This run uses the ASAP7 PDK with modified .lib files. The gates' delay, capacitance and power values were changed, so the results differ from those of the original ASAP7. The other PDK files (.lef, .gds, wire RC) are unchanged.

File: config.mk
export PLATFORM = asap7
export DESIGN_NAME = number_format_converter
export DESIGN_NICKNAME = d
export VERILOG_FILES = /design/src/rtl/number_format_converter.sv
export SDC_FILE = /design/constraint.sdc
export NUM_CORES = 1
export LEC_CHECK = 0
export ABC_AREA = 1
export BUFFER_PORTS_ARGS = -buffer_cell BUFx2_ASAP7_75t_R
export CORE_ASPECT_RATIO = 1.25
export CORE_MARGIN = 0.75
export CORE_UTILIZATION = 50
export CORNER = TC
export CTS_CLUSTER_DIAMETER = 40
export CTS_CLUSTER_SIZE = 28
export DETAILED_ROUTE_END_ITERATION = 7
export HOLD_SLACK_MARGIN = 3.0
export PLACE_DENSITY_LB_ADDON = 0.08
export SYNTH_ARGS = -nofsm -noshare
export SYNTH_HDL_FRONTEND = slang
export SYNTH_SLANG_ARGS = --single-unit
export TC_NLDM_LIB_FILES = /design/modified/asap7sc7p5t_AO_RVT_TT_nldm_211120.lib /design/modified/asap7sc7p5t_INVBUF_RVT_TT_nldm_220122.lib /design/modified/asap7sc7p5t_OA_RVT_TT_nldm_211120.lib /design/modified/asap7sc7p5t_SIMPLE_RVT_TT_nldm_211120.lib /design/modified/asap7sc7p5t_SEQ_RVT_TT_nldm_220123.lib
File: constraint.sdc
# times in ps, capacitances in fF
create_clock -name clk -period 280 [get_ports clk]
set_input_delay 28 -clock clk [delete_from_list [all_inputs] [get_ports clk]]
set_output_delay 28 -clock clk [all_outputs]
set_load 0.5 [all_outputs]
File: src/rtl/number_format_converter.sv
// Bit-serial converter between two's complement and sign-magnitude.
// One magnitude bit per cycle, LSB first, with valid/ready handshakes on both sides.
module number_format_converter #(
    parameter int unsigned N = 8
) (
    input  logic         clk,
    input  logic         reset_n,
    input  logic         in_valid,
    output logic         in_ready,
    input  logic         mode,
    input  logic [N-1:0] in_data,
    output logic         out_valid,
    input  logic         out_ready,
    output logic [N-1:0] out_data,
    output logic         out_ovf,
    output logic         out_negzero
);

    localparam int unsigned CW = $clog2(N);

    typedef enum logic [1:0] {
        IDLE    = 2'd0,
        CONVERT = 2'd1,
        DONE    = 2'd2
    } state_e;

    state_e         state_q, state_d;
    logic [CW-1:0]  cnt_q, cnt_d;
    logic           seen_q, seen_d;
    logic           mode_q, mode_d;
    logic [N-1:0]   src_q, src_d;
    logic [N-1:0]   acc_q, acc_d;
    logic [N-1:0]   out_data_q, out_data_d;
    logic           ovf_q, ovf_d;
    logic           negzero_q, negzero_d;
    logic           in_ready_q, in_ready_d;
    logic           out_valid_q, out_valid_d;
    logic           bit_in;
    logic           bit_out;

    // State and datapath registers
    always_ff @(posedge clk) begin
        if (!reset_n) begin
            state_q     <= IDLE;
            cnt_q       <= '0;
            seen_q      <= 1'b0;
            mode_q      <= 1'b0;
            src_q       <= '0;
            acc_q       <= '0;
            out_data_q  <= '0;
            ovf_q       <= 1'b0;
            negzero_q   <= 1'b0;
            in_ready_q  <= 1'b1;
            out_valid_q <= 1'b0;
        end else begin
            state_q     <= state_d;
            cnt_q       <= cnt_d;
            seen_q      <= seen_d;
            mode_q      <= mode_d;
            src_q       <= src_d;
            acc_q       <= acc_d;
            out_data_q  <= out_data_d;
            ovf_q       <= ovf_d;
            negzero_q   <= negzero_d;
            in_ready_q  <= in_ready_d;
            out_valid_q <= out_valid_d;
        end
    end

    // Next-state and serial conversion logic
    always_comb begin
        state_d     = state_q;
        cnt_d       = cnt_q;
        seen_d      = seen_q;
        mode_d      = mode_q;
        src_d       = src_q;
        acc_d       = acc_q;
        out_data_d  = out_data_q;
        ovf_d       = ovf_q;
        negzero_d   = negzero_q;
        in_ready_d  = in_ready_q;
        out_valid_d = out_valid_q;
        bit_in      = src_q[cnt_q];
        bit_out     = bit_in;

        unique case (state_q)
            IDLE: begin
                if (in_valid) begin
                    state_d    = CONVERT;
                    src_d      = in_data;
                    mode_d     = mode;
                    acc_d      = {in_data[N-1], {(N-1){1'b0}}};
                    cnt_d      = '0;
                    seen_d     = 1'b0;
                    in_ready_d = 1'b0;
                end
            end
            CONVERT: begin
                // Negative operands: copy up to and including the first 1, invert above it
                bit_out        = (src_q[N-1] & seen_q) ? ~bit_in : bit_in;
                seen_d         = seen_q | bit_in;
                acc_d[cnt_q]   = bit_out;
                if (cnt_q == CW'(N - 2)) begin
                    state_d     = DONE;
                    out_valid_d = 1'b1;
                    if (src_q[N-1] && !seen_d) begin
                        out_data_d = mode_q ? '0 : '1;
                        ovf_d      = ~mode_q;
                        negzero_d  = mode_q;
                    end else begin
                        out_data_d = acc_d;
                        ovf_d      = 1'b0;
                        negzero_d  = 1'b0;
                    end
                end else begin
                    cnt_d = cnt_q + CW'(1);
                end
            end
            DONE: begin
                if (out_ready) begin
                    state_d     = IDLE;
                    out_valid_d = 1'b0;
                    in_ready_d  = 1'b1;
                end
            end
            default: begin
                state_d     = IDLE;
                out_valid_d = 1'b0;
                in_ready_d  = 1'b1;
            end
        endcase
    end

    assign in_ready    = in_ready_q;
    assign out_valid   = out_valid_q;
    assign out_data    = out_data_q;
    assign out_ovf     = ovf_q;
    assign out_negzero = negzero_q;

endmodule

File: asap7_excerpts/config.mk
# Excerpt of asap7/config.mk
# The design's config.mk overrides what is set with ?=.
export DONT_USE_CELLS          = *x1p*_ASAP7* *xp*_ASAP7*
export DONT_USE_CELLS          += SDF* ICG*
export IO_PLACER_H             ?= M4
export IO_PLACER_V             ?= M5
export PLACE_DENSITY ?= 0.60
export MIN_ROUTING_LAYER       ?= M2
export MIN_CLK_ROUTING_LAYER   ?= M4
export MAX_ROUTING_LAYER       ?= M7
File: asap7_excerpts/tech.lef
# Excerpt of asap7/lef/asap7_tech_1x_201209.lef
LAYER M2
  TYPE ROUTING ;
  DIRECTION HORIZONTAL ;
  WIDTH 0.018 ;
  PITCH 0.045 0.036 ;
END M2
LAYER M3
  TYPE ROUTING ;
  DIRECTION VERTICAL ;
  PITCH 0.036 ;
  WIDTH 0.018 ;
END M3
LAYER M4
  TYPE ROUTING ;
  DIRECTION HORIZONTAL ;
  PITCH 0.048 ;
  WIDTH 0.024 ;
END M4
LAYER M5
  TYPE ROUTING ;
  DIRECTION VERTICAL ;
  PITCH 0.048 ;
  WIDTH 0.024 ;
END M5
LAYER M6
  TYPE ROUTING ;
  DIRECTION HORIZONTAL ;
  PITCH 0.064 ;
  WIDTH 0.032 ;
END M6
LAYER M7
  TYPE ROUTING ;
  DIRECTION VERTICAL ;
  PITCH 0.064 ;
  WIDTH 0.032 ;
  TYPE ROUTING ;
  DIRECTION VERTICAL ;
END M7
# Excerpt of asap7/lef/asap7sc7p5t_28_R_1x_220121a.lef
SITE asap7sc7p5t
  CLASS CORE ;
  SIZE 0.054 BY 0.270 ;
END asap7sc7p5t
File: asap7_excerpts/setRC.tcl
# Excerpt of asap7/setRC.tcl
# Resistance in kohm and capacitance in fF, per um of wire. Final timing uses extracted values instead.
set_layer_rc -layer M2 -resistance 4.62311E-02 -capacitance 1.84542E-01
set_layer_rc -layer M3 -resistance 3.63251E-02 -capacitance 1.53955E-01
set_layer_rc -layer M4 -resistance 2.03083E-02 -capacitance 1.89434E-01
set_layer_rc -layer M5 -resistance 1.93005E-02 -capacitance 1.71593E-01
set_layer_rc -layer M6 -resistance 1.18619E-02 -capacitance 1.76146E-01
set_layer_rc -layer M7 -resistance 1.25311E-02 -capacitance 1.47030E-01
set_wire_rc -signal -resistance 3.23151E-02 -capacitance 1.73323E-01
set_wire_rc -clock -resistance 5.13971E-02 -capacitance 1.44549E-01
File: asap7_excerpts/modified/cells.lib
/* modified .lib: these are not the original PDK's values */
/* Excerpt of the modified library that the flow read. Cells: for some kinds of gate, the type with
   the most total area after synthesis (run 1). Some cells of the worst setup path after layout (run
   1) are included. Some of that path's arcs have their delay table, with only the index points near
   the path's slews and loads. The other tables are samples, cut to their first index points. Units
   and nominal conditions, the same in each file, are given once. Other cells, attributes and tables
   are omitted. */
/* /design/modified/asap7sc7p5t_AO_RVT_TT_nldm_211120.lib (modified) */
library (asap7sc7p5t_AO_RVT_TT_nldm_211120) {
  delay_model : table_lookup;
  capacitive_load_unit (1,ff);
  leakage_power_unit : "1pW";
  time_unit : "1ps";
  voltage_unit : "1V";
  nom_voltage : 0.7;
  lu_table_template (delay_template_7x7_x1) {
    variable_1 : input_net_transition;
    variable_2 : total_output_net_capacitance;
  }
  power_lut_template (power_template_7x7_x1) {
    variable_1 : input_transition_time;
    variable_2 : total_output_net_capacitance;
  }
  cell (AOI21x1_ASAP7_75t_R) {
    area : 0.11664;
    leakage_power () {
      value : 147.272;
    }
    pin (Y) {
      direction : output;
      function : "(!A1 * !B) + (!A2 * !B)";
      max_capacitance : 23.04;
      timing () {
        related_pin : "A1";
        timing_sense : negative_unate;
        timing_type : combinational;
        cell_rise (delay_template_7x7_x1) {
          index_1 ("5, 10");
          index_2 ("0.36, 0.72, 1.44");
          values ( \
            "9.70431, 11.5191, 15.0063", \
            "11.1856, 12.9832, 16.4912" \
          );
        }
      }
      internal_power () {
        related_pin : "B";
        when : "(!A1 * !A2)";
        rise_power (power_template_7x7_x1) {
          index_1 ("5, 10, 20");
          index_2 ("0.36, 0.72");
          values ( \
            "0.233364, 0.236996", \
            "0.228079, 0.232595", \
            "0.227838, 0.227782" \
          );
        }
      }
    }
    pin (A1) {
      direction : input;
      capacitance : 1.02352;
    }
    pin (A2) {
      direction : input;
      capacitance : 0.886226;
    }
    pin (B) {
      direction : input;
      capacitance : 1.04362;
    }
  }
}
/* /design/modified/asap7sc7p5t_INVBUF_RVT_TT_nldm_220122.lib (modified) */
library (asap7sc7p5t_INVBUF_RVT_TT_nldm_211120) {
  lu_table_template (delay_template_7x7_x1) {
    variable_1 : input_net_transition;
    variable_2 : total_output_net_capacitance;
  }
  cell (BUFx2_ASAP7_75t_R) {
    area : 0.0729;
    leakage_power () {
      value : 298.773;
    }
    pin (Y) {
      direction : output;
      function : "A";
      max_capacitance : 92.16;
    }
    pin (A) {
      direction : input;
      capacitance : 0.464823;
    }
  }
  cell (BUFx6f_ASAP7_75t_R) {
    area : 0.1458;
    pin (Y) {
      direction : output;
      function : "A";
      max_capacitance : 184.32;
      timing () {
        related_pin : "A";
        timing_sense : positive_unate;
        timing_type : combinational;
        cell_fall (delay_template_7x7_x1) {
          index_1 ("20, 40");
          index_2 ("2.88, 5.76, 11.52");
          values ( \
            "29.1267, 32.1661, 37.328", \
            "37.365, 40.5552, 45.8964" \
          );
        }
      }
    }
    pin (A) {
      direction : input;
      capacitance : 1.0465;
    }
  }
  cell (INVx1_ASAP7_75t_R) {
    area : 0.04374;
    leakage_power () {
      value : 95.1554;
    }
    pin (Y) {
      direction : output;
      function : "!A";
      max_capacitance : 46.08;
      timing () {
        related_pin : "A";
        timing_sense : negative_unate;
        timing_type : combinational;
        cell_rise (delay_template_7x7_x1) {
          index_1 ("5, 10, 20");
          index_2 ("0.72, 1.44, 2.88");
          values ( \
            "6.42365, 9.15236, 14.4852", \
            "8.0904, 10.8028, 16.101", \
            "10.7817, 14.1998, 19.6831" \
          );
        }
      }
    }
    pin (A) {
      direction : input;
      capacitance : 0.613729;
    }
  }
}
/* /design/modified/asap7sc7p5t_OA_RVT_TT_nldm_211120.lib (modified) */
library (asap7sc7p5t_OA_RVT_TT_nldm_211120) {
  lu_table_template (delay_template_7x7_x1) {
    variable_1 : input_net_transition;
    variable_2 : total_output_net_capacitance;
  }
  cell (OA21x2_ASAP7_75t_R) {
    area : 0.10206;
    leakage_power () {
      value : 291.628;
    }
    pin (Y) {
      direction : output;
      function : "(A1 * B) + (A2 * B)";
      max_capacitance : 92.16;
      timing () {
        related_pin : "A1";
        timing_sense : positive_unate;
        timing_type : combinational;
        cell_rise (delay_template_7x7_x1) {
          index_1 ("5, 10");
          index_2 ("1.44, 2.88, 5.76");
          values ( \
            "28.8178, 33.8564, 42.6017", \
            "30.8957, 35.9309, 44.6653" \
          );
        }
      }
    }
    pin (A1) {
      direction : input;
      capacitance : 0.482575;
    }
    pin (A2) {
      direction : input;
      capacitance : 0.508855;
    }
    pin (B) {
      direction : input;
      capacitance : 0.498209;
    }
  }
}
/* /design/modified/asap7sc7p5t_SIMPLE_RVT_TT_nldm_211120.lib (modified) */
library (asap7sc7p5t_SIMPLE_RVT_TT_nldm_211120) {
  lu_table_template (delay_template_7x7_x1) {
    variable_1 : input_net_transition;
    variable_2 : total_output_net_capacitance;
  }
  power_lut_template (power_template_7x7_x1) {
    variable_1 : input_transition_time;
    variable_2 : total_output_net_capacitance;
  }
  cell (AND2x2_ASAP7_75t_R) {
    area : 0.08748;
    leakage_power () {
      value : 217.19;
    }
    pin (Y) {
      direction : output;
      function : "(A * B)";
      max_capacitance : 92.16;
    }
    pin (A) {
      direction : input;
      capacitance : 0.386661;
    }
    pin (B) {
      direction : input;
      capacitance : 0.421058;
    }
  }
  cell (AND3x2_ASAP7_75t_R) {
    area : 0.10206;
    pin (Y) {
      direction : output;
      function : "(A * B * C)";
      max_capacitance : 92.16;
      timing () {
        related_pin : "C";
        timing_sense : positive_unate;
        timing_type : combinational;
        cell_rise (delay_template_7x7_x1) {
          index_1 ("40, 80");
          index_2 ("1.44, 2.88");
          values ( \
            "54.0207, 60.7249", \
            "61.9086, 68.7728" \
          );
        }
      }
    }
    pin (A) {
      direction : input;
      capacitance : 0.472366;
    }
    pin (B) {
      direction : input;
      capacitance : 0.440644;
    }
    pin (C) {
      direction : input;
      capacitance : 0.467291;
    }
  }
  cell (NAND2x1_ASAP7_75t_R) {
    area : 0.08748;
    leakage_power () {
      value : 161.487;
    }
    pin (Y) {
      direction : output;
      function : "(!A) + (!B)";
      max_capacitance : 46.08;
    }
    pin (A) {
      direction : input;
      capacitance : 0.762441;
    }
    pin (B) {
      direction : input;
      capacitance : 0.762555;
    }
  }
  cell (NAND2x2_ASAP7_75t_R) {
    area : 0.1458;
    pin (Y) {
      direction : output;
      function : "(!A) + (!B)";
      max_capacitance : 92.16;
      timing () {
        related_pin : "B";
        timing_sense : negative_unate;
        timing_type : combinational;
        cell_rise (delay_template_7x7_x1) {
          index_1 ("10, 20, 40, 80");
          index_2 ("1.44, 2.88, 5.76, 11.52");
          values ( \
            "10.5009, 13.6126, 19.6068, 31.436", \
            "13.7198, 17.2577, 23.2574, 35.0351", \
            "18.345, 23.0993, 30.6837, 42.852", \
            "24.9162, 31.5158, 41.7277, 57.1229" \
          );
        }
      }
    }
    pin (A) {
      direction : input;
      capacitance : 1.47998;
    }
    pin (B) {
      direction : input;
      capacitance : 1.57043;
    }
  }
  cell (NOR2x1_ASAP7_75t_R) {
    area : 0.08748;
    leakage_power () {
      value : 114.067;
    }
    pin (Y) {
      direction : output;
      function : "(!A * !B)";
      max_capacitance : 46.08;
      timing () {
        related_pin : "B";
        timing_sense : negative_unate;
        timing_type : combinational;
        cell_rise (delay_template_7x7_x1) {
          index_1 ("10, 20, 40");
          index_2 ("0.72, 1.44");
          values ( \
            "9.42205, 12.3475", \
            "11.9096, 15.3504", \
            "15.2053, 19.8015" \
          );
        }
        cell_fall (delay_template_7x7_x1) {
          index_1 ("20, 40, 80");
          index_2 ("0.72, 1.44");
          values ( \
            "11.3316, 14.3891", \
            "14.82, 18.9872", \
            "19.5827, 25.1817" \
          );
        }
      }
      internal_power () {
        related_pin : "B";
        rise_power (power_template_7x7_x1) {
          index_1 ("5, 10, 20");
          index_2 ("0.72, 1.44, 2.88");
          values ( \
            "0.28282, 0.288363, 0.292346", \
            "0.273854, 0.282383, 0.284749", \
            "0.267697, 0.272242, 0.277291" \
          );
        }
      }
    }
    pin (A) {
      direction : input;
      capacitance : 0.700952;
    }
    pin (B) {
      direction : input;
      capacitance : 0.712026;
    }
  }
}
/* /design/modified/asap7sc7p5t_SEQ_RVT_TT_nldm_220123.lib (modified) */
library (asap7sc7p5t_SEQ_RVT_TT_nldm_220123) {
  lu_table_template (delay_template_7x7) {
    variable_1 : input_net_transition;
    variable_2 : total_output_net_capacitance;
  }
  power_lut_template (passive_power_template_7x1) {
    variable_1 : input_transition_time;
  }
  cell (DFFHQNx1_ASAP7_75t_R) {
    area : 0.2916;
    leakage_power () {
      value : 496.232;
    }
    pin (QN) {
      direction : output;
      function : "IQN";
      max_capacitance : 46.08;
    }
    pin (CLK) {
      direction : input;
      capacitance : 0.408273;
      internal_power () {
        when : "(!D * !QN)";
        fall_power (passive_power_template_7x1) {
          index_1 ("5, 10");
          values ( \
            "0.682866, 0.678782" \
          );
        }
      }
    }
    pin (D) {
      direction : input;
      capacitance : 0.480587;
    }
    ff (IQN,IQNN) {
      clocked_on : "CLK";
      next_state : "!D";
    }
  }
  cell (DFFHQNx2_ASAP7_75t_R) {
    area : 0.30618;
    pin (QN) {
      direction : output;
      function : "IQN";
      max_capacitance : 92.16;
      timing () {
        related_pin : "CLK";
        timing_sense : non_unate;
        timing_type : rising_edge;
        cell_fall (delay_template_7x7) {
          index_1 ("10, 20, 40, 80");
          index_2 ("2.88, 5.76");
          values ( \
            "56.3246, 64.5001", \
            "59.2051, 67.3772", \
            "64.1282, 72.3036", \
            "70.9277, 79.1038" \
          );
        }
      }
    }
    pin (CLK) {
      direction : input;
      capacitance : 0.408379;
    }
    pin (D) {
      direction : input;
      capacitance : 0.480765;
    }
    ff (IQN,IQNN) {
      clocked_on : "CLK";
      next_state : "!D";
    }
  }
}
# results with the modified .lib
### Word-level counts from Yosys, hierarchy flattened

Index checks and enable logic that the tools add are counted.

| operators by class | value |
|---|---|
| add/sub/neg operators | 1 |
| magnitude comparators | 2 |
| equality and inequality tests | 7 |
| muxes and demuxes | 26 |
| bitwise logic cells | 6 |
| reduce and logical (&&, ||, !) cells | 12 |

Operator list:

| cell | number |
|---|---|
| $mux 8 | 3 |
| $pmux 8 s2 | 1 |
| $reduce_and 3->1 | 4 |
| $mux 1 | 9 |
| $bwmux 8 | 1 |
| $ne 2x2->1 const B | 4 |
| $mux 2 | 3 |
| $mux 3 | 2 |
| $pmux 1 s3 | 2 |
| $pmux 2 s3 | 1 |
| $pmux 3 s2 | 1 |
| $reduce_and 2->1 | 3 |
| $lt 3x4->1 const B | 1 |
| $not 1->1 | 4 |
| $add 3x1->3 const B | 1 |
| $bmux 1 s3 | 1 |
| $demux 1 s3 | 1 |
| $eq 3x3->1 const B | 1 |
| $ge 3x1->1 const B | 1 |
| $eq 2x1->1 const B | 1 |
| $eq 2x2->1 const B | 1 |
| $logic_and 1x1->1 | 2 |
| $logic_not 2->1 | 1 |
| $pmux 1 s2 | 1 |
| 4 further kinds | 4 |

| storage, ports and cells | value |
|---|---|
| bits in registers | 35 |
| bits of input ports | 13 |
| output and inout port bits | 12 |
| word-level logic and storage cells | 65 |

### Longest topological paths before layout

Gate-level depths: netlist (run 1).

| depth | value |
|---|---|
| depth in word-level cells | 6 |
| mapped depth | 13 |
| depth with buffers taken out | 12 |

### Worst setup path after synthesis (run 1)

Ideal clock, no wire load.

| path | value |
|---|---|
| kind | flip-flop to flip-flop |
| from | reg cnt_q[0] |
| to | reg negzero_q (netlist: out_negzero) |
| setup time | 18.4 ps |
| data arrival time | 251.9 ps |
| required time | 261.6 ps |
| path slack | 9.7 ps |
| stages on the path, launching flop included | 10 |
| buffers on the path | 1 |
| period minus slack after synthesis | 270.3 ps |
| path through | DFFHQNx1 -> BUFx6f -> NAND2x2 -> NOR2x1 -> NOR2x1 -> NAND3x1 -> NAND2x2 -> NAND3x2 -> NAND2x2 -> AND3x2 |

| on the way | value |
|---|---|
| word-level cells in the longest chain between the ends | 6 |
| elaborated cells on any way between the ends | 8 |
| classes of those cells | eq/ne (1); mux (3); bitwise (1); reduce/logical (3) |

Ends and longest elaborated chain:

| what | RTL line | source |
|---|---|---|
| from (decl) | 28 | `logic [CW-1:0] cnt_q, cnt_d;` |
| from (signal assigned) | 57 | `cnt_q <= cnt_d;` |
| $bmux 1 s3 | 83 | `bit_in = src_q[cnt_q];` |
| $mux 1 (not written as such) | 83 |  |
| $or 1x1->1 | 101 | `seen_d = seen_q \| bit_in;` |
| $logic_not 1->1 | 106 | `if (src_q[N-1] && !seen_d) begin` |
| $logic_and 1x1->1 | 106 |  |
| $mux 1 | 106 |  |
| to (signal assigned) | 64 | `negzero_q <= negzero_d;` |
| to (decl) | 35 | `logic negzero_q, negzero_d;` |

Several ways; a longest one is shown, not always the timed one. The select of a mux whose other input is x is not followed.
A chain may end at the register's enable or synchronous reset.

### Worst setup path in the final report (run 1)

Ends and elaborated chain as after synthesis.

### Use of the excerpt's cells after synthesis (run 1)

Cells by type:

| cell | number | total area (µm²) |
|---|---|---|
| DFFHQNx1 | 35 | 10.206 |
| NOR2x1 | 62 | 5.424 |
| AOI21x1 | 13 | 1.516 |
| INVx1 | 33 | 1.443 |
| OA21x2 | 13 | 1.327 |
| AND2x2 | 11 | 0.962 |
| NAND2x1 | 10 | 0.875 |
| NAND2x2 | 6 | 0.875 |
| BUFx2 | 10 | 0.729 |
| AND3x2 | 2 | 0.204 |
| BUFx6f | 1 | 0.146 |
| other types (16) | 64 | 9.419 |
| total | 260 | 33.126 |

### Worst setup path after layout (run 1), arc by arc

With extracted wires. A load is pins plus wire; the timer also models wire resistance, so a delay can differ from the table's value at that load.

| start of the path | value |
|---|---|
| kind | flip-flop to flip-flop |
| clock arrival at the launching flip-flop | 68.1 ps |

Arcs:

| cell | timing arc | edges | input wire delay (ps) | input slew (ps) | fanout | load (fF) | cell delay (ps) | arrival at the output (ps) |
|---|---|---|---|---|---|---|---|---|
| DFFHQNx2 | CLK->QN | rise->fall | 0.0 | 37.5 | 4 | 4.22 | 67.1 | 135.3 |
| BUFx6f | A->Y | fall->fall | 0.4 | 31.8 | 2 | 3.33 | 34.4 | 170.1 |
| NAND2x2 | A->Y | fall->rise | 0.3 | 12.7 | 3 | 3.26 | 16.9 | 187.3 |
| NOR2x1 | B->Y | rise->fall | 0.2 | 22.0 | 1 | 0.76 | 11.8 | 199.4 |
| NOR2x1 | B->Y | fall->rise | 0.1 | 15.3 | 1 | 1.04 | 12.1 | 211.6 |
| NAND3x1 | A->Y | rise->fall | 0.1 | 14.7 | 1 | 1.85 | 13.3 | 224.9 |
| NAND2x2 | B->Y | fall->rise | 0.2 | 18.3 | 2 | 2.85 | 16.4 | 241.6 |
| NAND3x2 | A->Y | rise->fall | 0.3 | 20.8 | 3 | 3.70 | 15.3 | 257.2 |
| NAND2x2 | B->Y | fall->rise | 0.2 | 20.2 | 7 | 7.58 | 26.0 | 283.3 |
| AND3x2 | C->Y | rise->rise | 0.5 | 46.2 | 1 | 0.52 | 50.9 | 334.7 |

| end of the path | value |
|---|---|
| data arrival time | 334.8 ps |
| required time | 337.3 ps |
| path slack | 2.6 ps |

# results with the modified .lib
==> results by group, run 1 <==
Clocking
  • Worst skew pair latency: a little under 70 ps
  • Num CTS Buffers: 5
  • CTS max path bufs: 2
  • CTS HTree Levels: 2
  • TritonCTS clock tree: done
  • Root Buffer: BUFx2
  • Clock net sink count: 35
  • Clk slew on worst S/H paths: 38 ps

STA
  • Fin crit period: roughly 280 ps
  • Max_slew headroom: 0.490
  • Worst Tran Pin Value: 163 ps
  • Max Fclk: 3600 MHz
  • Final setup violation count: 0
  • RSZ-0062 raised after global routing: yes
  • TNS Setup: 0 ps
  • Clock skew: 5.60 ps
  • Max-slew violation count: 0
  • Tcrit/Tclk final: 0.991
  • Final hold violations: 0

Logic synthesis
  • Avg Inst Size Synth: 0.127 µm²
  • Synth area leader: DFFHQNx1
  • Top post-synthesis cells by area: DFFHQNx1 (31%), NOR2x1 (16%), NOR3x1 (12%)
  • Count of cell types in the netlist: 27
  • Area of the mapped netlist: about 33 µm²
  • Syn Nets: 273
  • Synth top area share: 0.308
  • Synthesized flop and latch total: 35
  • Ys Warns: 1
  • Cells after Synth: 260
  • Sequential area share after synthesis: 0.308

Cells and area
  • Ant. Diodes: 0
  • Core Util, Final: 0.588
  • Design area: 37.9 µm²
  • Commonest non-fill, non-tap cell in the layout: NOR2x1
  • Share of cells above drive strength 1: 0.369
  • Area Overhead vs Synth: 14.5%
  • Commonest cells after routing, fill and taps aside: NOR2x1 (61), BUFx2 (39), INVx1 (33), DFFHQNx1 (33), NOR3x1 (23)
  • Layout Nets: between 300 and 400

Setup path
  • Crit end category: flip-flop
  • Crit Path Max Fanout: 7
  • Cell Chain, Critical Path: BUFx6f > NAND2x2 > NOR2x1 > NOR2x1 > NAND3x1 > NAND2x2 > NAND3x2 > NAND2x2 > AND3x2
  • Most used cell, CP: NAND2x2
  • Critical Path RT: 337 ps
  • R2R setup slack: 3 ps
  • Worst path bufs/invs: 1
  • Arr. time, crit path: 335 ps
  • Critical Path Source Type: flip-flop
  • CP delay by family, top: simple AND/OR/NAND/NOR gates
  • FF-to-FF End: out_negzero$_SDFFE_PN0P_
  • Reg2Reg Depth: 9
  • R2r startpoint: cnt_q[0]$_SDFFE_PN0P_
  • CP Launch Point: cnt_q[0]$_SDFFE_PN0P_
  • Crit Path Category: flip-flop to flip-flop
  • Slowest-stage cell, CP: DFFHQNx2
  • CP max stage delay: 67 ps
  • Critical Path Stages: 9

Run
  • Max-cap violations: 0

Floorplanning
  • Core area: 64.5 µm²
  • Die X: 8.78 µm
  • Die area: 93.1 µm²
  • Die Y: 10.6 µm
  • Initial Utilization: 0.514
  • # IOs: 25
  • Row cnt: 33

Pwr
  • Total Power: ~0.33 mW
  • Combinational share of power: 0.216
  • Sw Pwr: ~0.081 mW
  • Peak VDD IR: 2.06 mV
  • Sw Ratio: 0.243
  • Clock Power Share: 0.218
  • Leak pwr: ~60 nW
  • P_int: 0.251 mW
  • PwrDens: 8760 nW/µm²
  • Seq pwr share: 0.566

Status
  • Status: complete, no violations

Hold path
  • Hold Path Sink: src_q[3]$_SDFFE_PN0P_
  • Hold depth: 3
  • Worst Hold Class: primary input to flip-flop
  • Hold Path Origin: in_data[3]

Routing
  • DRC viols: 0
  • Detail Route Antenna Nets: 0
  • DRT Pass-1 Iters: 2
  • DR WL/cell: 1.42 µm
  • Vias: 2066
  • Starting DRT DRC Count: 39
  • Total Wirelength: 518 µm
  • Vias per cell: 5.68

Global route
  • Total gr overflow: 0
  • First-pass GRT wire length: 904 µm
  • Total GRT Usage: 0.0761
  • Vias in the first global route: 2074
  • Largest net degree at the start of global routing: 20

Place
  • Dpl hpwl: 395 µm
  • GP Congestion: 0.544
  • Post-DP Area: around 36 µm²
  • Input/output buffers: 24
## synth_stat cells (all sizes together)
cell and number:
NAND3 4, NOR3 26, AOI21 13, AND2 11
OA211 5, NOR2 71, AOI22 1, BUF 15
DFFHQN 35, NAND2 16, AND3 4, AO21 3
OAI21 3, AOI211 1, OA21 13, INV 37
AO32 2
## state kept, by name, indices dropped and copies added (netlist names)
name and flops:
out_valid 1, in_ready 1, src_q 8, out_data 8, out_negzero 1, mode_q 1
cnt_q 3, out_ovf 1, seen_q 1, state_q 2, acc_q 8
## timing repair
action,in CTS,in global routing
pin swaps,2,8
hold endpoints to repair,9,0
gates cloned,0,0
setup endpoints to repair,18,18
resized for setup,3,3
hold buffers,9,0
setup buffers,3,1
## how the worst max path moves through the flow
stage	end	slack (ps)
after floorplan	out_negzero$_SDFFE_PN0P_	10
after detailed placement	out_data[3]$_SDFFE_PN0P_	-15
after global routing	out_data[3]$_SDFFE_PN0P_	-14
final	out_negzero$_SDFFE_PN0P_	3
after CTS	out_data[3]$_SDFFE_PN0P_	-1
after global placement	out_data[3]$_SDFFE_PN0P_	-10
## final cells by class
class                           instances  area, µm²
Inverter                               37       1.72
Tap cell                               66       1.92
Multi-Input combinational cell        173       19.8
Timing Repair Buffer                   47       3.81
Fill cell                             362       26.5
Clock buffer                            6      0.437
Sequential cell                        35       10.2
## per-layer routing
layer  share of wire  up-vias  routed length, µm  track usage
M3              0.54       57                278        0.170
M7                 0        -                  0            0
M1                 -      885                  -            -
M6                 0        0                  0            0
M2              0.39     1105                201        0.152
M5             0.019        0                 10       0.0191
M4             0.052       19                 27       0.0252
## metrics by stage
stage | instances | setup WS (ps) | hold WS, ps
3_3_place_gp | 345 | -9.70 | 49.2
6_report | 364 | 2.55 | 17.3
5_1_grt | 364 | -13.6 | 12.1
4_1_cts | 363 | -0.969 | 14.1
3_5_place_dp | 345 | -15.1 | 49.3
2_1_floorplan | 260 | 9.71 | 47.7
## worst reg2reg max path: stages, from the launching register on
cell,delay [ps]
DFFHQNx2,67
BUFx6f,35
NAND2x2,17
NOR2x1,12
NOR2x1,12
NAND3x1,13
NAND2x2,17
NAND3x2,16
NAND2x2,26
AND3x2,51
## power by group through the flow
stage               logic, mW  clock network, mW  registers, mW
CTS                    0.0708             0.0745          0.188
detailed placement     0.0629                  0          0.197
finish                 0.0717             0.0726          0.188
global route           0.0754             0.0786          0.189
floorplan              0.0573                  0          0.195
global placement       0.0626                  0          0.197
## kinds of logic (layout without fill, tap and decap cells)
logic type | after synthesis | in the layout | share of synthesized area
flip-flops | 35 | 35 | 0.308
AO/OA/AOI/OAI | 41 | 41 | 0.139
buffers and inverters | 52 | 90 | 0.0995
AND/OR/NAND/NOR | 132 | 132 | 0.454
No activity file was read; power rests on OpenSTA's default activity.
==> run 2, diff against run 1 <==
--- a/config.mk
+++ b/config.mk
@@ -16,6 +16,7 @@
 export DETAILED_ROUTE_END_ITERATION = 7
 export HOLD_SLACK_MARGIN = 3.0
 export PLACE_DENSITY_LB_ADDON = 0.08
+export SETUP_SLACK_MARGIN = 40.0
 export SYNTH_ARGS = -nofsm -noshare
 export SYNTH_HDL_FRONTEND = slang
 export SYNTH_SLANG_ARGS = --single-unit
# results with the modified .lib
==> results by group, run 2 (synthesis gave the netlist of run 1 again) <==
Place
  • Input/output buffers: 24 (unchanged)
  • Inst Count DP: 347 (was 345)
  • GP Congestion: 0.531 (was 0.544)
  • Dpl hpwl: 398 µm (was 395 µm)

Setup path
  • Critical Path Source Type: flip-flop (unchanged)
  • Arr. time, crit path: 341 ps (was 335 ps)
  • Crit Path Max Fanout: 7 (unchanged)
  • Critical Path RT: 338 ps (was 337 ps)
  • Crit end category: flip-flop (unchanged)
  • Crit Path Category: flip-flop to flip-flop (unchanged)

Cells and area
  • Ant. Diodes: 0 (unchanged)
  • Non-Filler Instances: 372 (was 364)
  • Commonest cells after routing, fill and taps aside: NOR2x1 (59), BUFx2 (39), DFFHQNx1 (33) (was NOR2x1 (61), BUFx2 (39), INVx1 (33), DFFHQNx1 (33), NOR3x1 (23))
  • Share of cells above drive strength 1: 0.392 (was 0.369)
  • Commonest non-fill, non-tap cell in the layout: NOR2x1 (unchanged)
  • Layout Nets: 318 (was 312)
  • Area Overhead vs Synth: 18.0% (was 14.5%)
  • Core Util, Final: 0.606 (was 0.588)

Floorplanning
  • Die X: 8.78 µm (unchanged)
  • Die Y: 10.6 µm (unchanged)
  • Initial Utilization: 0.514 (unchanged)
  • # IOs: 25 (unchanged)
  • Row cnt: 33 (unchanged)
  • Core area: 64.5 µm² (unchanged)
  • Die area: 93.1 µm² (unchanged)

Status
  • Violated checks: setup timing
  • Status: complete, but fails checks (was complete, no violations)

Clocking
  • Worst skew pair latency: 71 ps (was 69 ps)
  • Clk slew on worst S/H paths: 44 ps (was 38 ps)
  • CTS HTree Levels: 2 (unchanged)
  • CTS max path bufs: 2 (unchanged)
  • Root Buffer: BUFx2 (unchanged)
  • Num CTS Buffers: 5 (unchanged)
  • Clock net sink count: 35 (unchanged)
  • TritonCTS clock tree: done (unchanged)

STA
  • Final hold violations: 0 (unchanged)
  • Tcrit/Tclk final: 1.01 (was 0.991)
  • Clock skew: 5.95 ps (was 5.60 ps)
  • Max_slew headroom: 0.493 (was 0.490)
  • RSZ-0062 raised after global routing: yes (unchanged)
  • Final setup violation count: 2 (was 0)
  • Final Worst Setup Slack: -2.36 ps (was 2.55 ps)
  • Max Fclk: 3540 MHz (was 3600 MHz)
  • Worst Tran Pin Value: 162 ps (was 163 ps)
  • Max-slew violation count: 0 (unchanged)
  • Fin crit period: 282 ps (was 277 ps)

Global route
  • First-pass GRT wire length: 885 µm (was 904 µm)
  • Total GRT Usage: 0.0743 (was 0.0761)
  • Largest net degree at the start of global routing: 20 (unchanged)
  • Vias in the first global route: 2069 (was 2074)
  • Total gr overflow: 0 (unchanged)

Pwr
  • Peak VDD IR: 3.64 mV (was 2.06 mV)
  • PwrDens: 9410 nW/µm² (was 8760 nW/µm²)
  • Leak pwr: 63.4 nW (was 58.6 nW)

Routing
  • Detail Route Antenna Nets: 0 (unchanged)
  • Vias per cell: 5.49 (was 5.68)
  • Starting DRT DRC Count: 35 (was 39)
  • DRT Pass-1 Iters: 2 (unchanged)
  • DRC viols: 0 (unchanged)
  • Vias: 2043 (was 2066)
  • DR WL/cell: 1.42 µm (about the same)
  • Total Wirelength: 528 µm (was 518 µm)

Run
  • Max-cap violations: 0 (unchanged)

Hold path
  • Worst Hold Class: primary input to flip-flop (unchanged)
==> run 2: final timing paths <==
kind	cells past startpoint	start	slack, ps	to
worst max register to register	9	cnt_q[0]$_SDFFE_PN0P_	-2	out_negzero$_SDFFE_PN0P_
worst max-delay path	9	cnt_q[0]$_SDFFE_PN0P_	-2	out_negzero$_SDFFE_PN0P_
worst min register to register	1	in_ready$_SDFFE_PN1P_	49	in_ready$_SDFFE_PN1P_
worst min-delay path	3	in_data[0]	14	src_q[0]$_SDFFE_PN0P_
==> run 2: worst max-delay path: stages (launching register included) <==
cell and delay, ps:
DFFHQNx2 68, BUFx6f 35, NAND2x2 17, NOR2x1 12, NOR2x1 12, NAND3x1 14, NAND2x2 17, NAND3x2 15
NAND2x2 26, AND3x2 51
==> run 2: what timing repair did <==
item / in CTS / in global routing
setup buffers: 4 / 4
hold endpoints to repair: 9 / 0
pin swaps: 3 / 8
resized for setup: 3 / 8
endpoints found under the setup margin: 22 / 22
cloned: 0 / 0
hold buffers: 9 / 0
==> run 2: layout make-up <==
| cell class | instances | area (µm²) |
|---|---|---|
| clock buffers | 7 | 0.700 |
| clock inverters | 1 | 0.0583 |
| fillers | 362 | 25.4 |
| inverters | 37 | 1.75 |
| multi-input cells | 173 | 19.9 |
| flip-flops and latches | 35 | 10.2 |
| well taps | 66 | 1.92 |
| repair buffers | 53 | 4.51 |
==> run 2: power breakdown <==
part           switching [mW]  internal [mW]
Combinational          0.0338         0.0420
Sequential            0.00507          0.183
Clock                  0.0476         0.0561
Total                  0.0864          0.281
==> run 2: per-layer routing <==
layer	routed length [µm]	part of all wire	vias up	track usage
M1	-	-	900	-
M2	210	0.40	1077	0.154
M3	285	0.54	49	0.164
M4	20	0.038	17	0.0204
M5	11	0.021	0	0.0200
M6	0	0	0	0
M7	0	0	-	0
==> run 2: through the flow <==
step	total power, mW	setup TNS (ps)	hold WS, ps	setup slack, ps	instance area [µm²]
floorplan	0.253	0	47.7	10.8	33.3
global route	0.378	-129	9.54	-12.3	39.1
CTS	0.365	-0.227	13.0	-0.133	38.3
global placement	0.261	-87.4	49.6	-10.5	36.5
detailed placement	0.261	-154	49.7	-13.8	36.5
finish	0.368	-2.62	14.0	-2.36	39.1
==> run 3, diff against run 2 <==
--- a/config.mk
+++ b/config.mk
@@ -7,9 +7,11 @@
 export LEC_CHECK = 0
 export ABC_AREA = 1
 export BUFFER_PORTS_ARGS = -buffer_cell BUFx2_ASAP7_75t_R
-export CORE_ASPECT_RATIO = 1.25
+export CELL_PAD_IN_SITES_DETAIL_PLACEMENT = 2
+export CELL_PAD_IN_SITES_GLOBAL_PLACEMENT = 2
+export CORE_ASPECT_RATIO = 1.2
 export CORE_MARGIN = 0.75
-export CORE_UTILIZATION = 50
+export CORE_UTILIZATION = 35
 export CORNER = TC
 export CTS_CLUSTER_DIAMETER = 40
 export CTS_CLUSTER_SIZE = 28
# results with the modified .lib
==> results by group, run 3 (synthesis gave the netlist of run 1 again) <==
Floorplanning
  • Die Y: 12.2 µm (was 10.6 µm)
  • Initial Utilization: 0.355 (was 0.514)
  • Die X: 10.4 µm (was 8.78 µm)
  • Row cnt: 39 (was 33)
  • # IOs: 25 (unchanged)
  • Die area: 126 µm² (was 93.1 µm²)
  • Core area: 93.3 µm² (was 64.5 µm²)

Clocking
  • Clk slew on worst S/H paths: 42 ps (was 44 ps)
  • Num CTS Buffers: 5 (unchanged)
  • TritonCTS clock tree: done (unchanged)
  • Clock net sink count: 35 (unchanged)
  • Worst skew pair latency: 72 ps (was 71 ps)
  • CTS max path bufs: 2 (unchanged)
  • CTS HTree Levels: 2 (unchanged)
  • Root Buffer: BUFx2 (unchanged)

STA
  • Tcrit/Tclk final: 1.01 (about the same)
  • Final setup violation count: 2 (unchanged)
  • Max-slew violation count: 0 (unchanged)
  • Final hold violations: 0 (unchanged)
  • Max_slew headroom: 0.790 (was 0.493)
  • TNS Setup: -3.26 ps (was -2.62 ps)
  • RSZ-0062 raised after global routing: yes (unchanged)
  • Fin crit period: 283 ps (was 282 ps)
  • Worst Tran Pin Value: 67.2 ps (was 162 ps)
  • Clock skew: 5.48 ps (was 5.95 ps)
  • Max Fclk: 3530 MHz (was 3540 MHz)
  • Final Worst Setup Slack: -3.06 ps (was -2.36 ps)

Cells and area
  • Commonest non-fill, non-tap cell in the layout: NOR2x1 (unchanged)
  • Ant. Diodes: 0 (unchanged)
  • Layout Nets: 321 (was 318)
  • Share of cells above drive strength 1: 0.395 (was 0.392)
  • Area Overhead vs Synth: 18.5% (was 18.0%)
  • Core Util, Final: 0.421 (was 0.606)
  • Commonest cells after routing, fill and taps aside: NOR2x1 (61), BUFx2 (41), INVx1 (33), DFFHQNx1 (33), NOR3x1 (24) (was NOR2x1 (59), BUFx2 (39), DFFHQNx1 (33))

Routing
  • Vias per cell: 5.46 (was 5.49)
  • DRT Pass-1 Iters: 2 (unchanged)
  • DRC viols: 0 (unchanged)
  • Detail Route Antenna Nets: 0 (unchanged)
  • DR WL/cell: 1.66 µm (was 1.42 µm)
  • Vias: 2114 (was 2043)
  • Starting DRT DRC Count: 35 (unchanged)
  • Total Wirelength: 644 µm (was 528 µm)

Setup path
  • Crit end category: flip-flop (unchanged)
  • Crit Path Category: flip-flop to flip-flop (unchanged)
  • R2r startpoint: cnt_q[0]$_SDFFE_PN0P_ (unchanged)
  • Critical Path RT: 340 ps (was 338 ps)
  • Reg2Reg Depth: 9 (unchanged)
  • Arr. time, crit path: 343 ps (was 341 ps)
  • Crit Path Max Fanout: 7 (unchanged)
  • FF-to-FF End: out_negzero$_SDFFE_PN0P_ (unchanged)
  • CP Launch Point: cnt_q[0]$_SDFFE_PN0P_ (unchanged)
  • R2R setup slack: -3 ps (was -2 ps)
  • Critical path destination: out_negzero$_SDFFE_PN0P_ (unchanged)
  • Critical Path Source Type: flip-flop (unchanged)

Pwr
  • Peak VDD IR: 1.88 mV (was 3.64 mV)
  • PwrDens: 8780 nW/µm² (was 9410 nW/µm²)
  • Total Power: 0.345 mW (was 0.368 mW)
  • Leak pwr: 62.1 nW (was 63.4 nW)

Global route
  • Vias in the first global route: 2242 (was 2069)
  • Total GRT Usage: 0.0683 (was 0.0743)
  • Total gr overflow: 0 (unchanged)
  • First-pass GRT wire length: 1080 µm (was 885 µm)
  • Largest net degree at the start of global routing: 16 (was 20)

Place
  • GP Congestion: 0.510 (was 0.531)
  • Input/output buffers: 24 (unchanged)
  • Dpl hpwl: 500 µm (was 398 µm)

Run
  • Max-cap violations: 0 (unchanged)

Hold path
  • Worst Hold Class: primary input to flip-flop (unchanged)

Status
  • Violated checks: setup timing (unchanged)
  • Status: complete, but fails checks (unchanged)
-- run 3: worst min-delay path by stage --
stage	start	end	slack, ps	cells past startpoint
floorplan	in_data[0]	src_q[0]$_SDFFE_PN0P_	48	1
global placement	in_ready$_SDFFE_PN1P_	in_ready$_SDFFE_PN1P_	49	1
detailed placement	in_ready$_SDFFE_PN1P_	in_ready$_SDFFE_PN1P_	50	1
CTS	in_data[3]	src_q[3]$_SDFFE_PN0P_	9	3
global route	in_data[3]	src_q[3]$_SDFFE_PN0P_	6	3
finish	in_data[3]	src_q[3]$_SDFFE_PN0P_	13	3
-- run 3: report_power, final --
part	leakage [nW]	internal (mW)	switching, mW
clock network	1.14	0.0355	0.0459
registers	17.0	0.183	0.00540
logic	44.0	0.0406	0.0343
-- run 3: metal layers --
layer / up-vias / wire [µm] / GRT usage
M1: 906 / - / -
M2: 1144 / 273 / 0.142
M3: 46 / 339 / 0.149
M4: 18 / 17 / 0.0190
M5: 0 / 13 / 0.0205
M6: 0 / 0 / 0
M7: - / 0 / 0
-- run 3: through the flow --
stage / instance area, µm² / instances / hold slack, ps / setup slack [ps]
after floorplan: 33.3 / 260 / 47.7 / 10.8
after global placement: 37.2 / 363 / 49.1 / -14.7
after CTS: 39.1 / 386 / 8.64 / -5.82
after detailed placement: 37.2 / 363 / 50.1 / -19.8
after global routing: 39.2 / 387 / 6.26 / -16.4
final: 39.2 / 387 / 12.8 / -3.06
-- run 3: area by class of cell --
type	instances	area (µm²)
Sequential cell	35	10.2
Clock buffer	7	0.510
Clock inverter	1	0.0583
Fill cell	632	54.0
Inverter	37	1.74
Multi-Input combinational cell	173	19.9
Tap cell	78	2.27
Timing Repair Buffer	56	4.58
-- run 3: repair_timing --
item                                    in CTS  in global routing
cloned                                       0                  0
endpoints found under the hold margin       11                  0
gates resized for setup                      6                  1
hold buffers                                10                  0
setup buffers                                5                  1
endpoints found under the setup margin      22                 21
pin swaps                                    5                  4
-- run 3: worst max-delay path, cell delays in order, from the launching register on --
cell and delay [ps]:
DFFHQNx2 70, BUFx3 37, NAND2x2 17, NOR2x1 12
NOR2x1 12, NAND3x1 13, NAND2x2 16, NAND3x2 15
NAND2x2 25, AND3x2 51
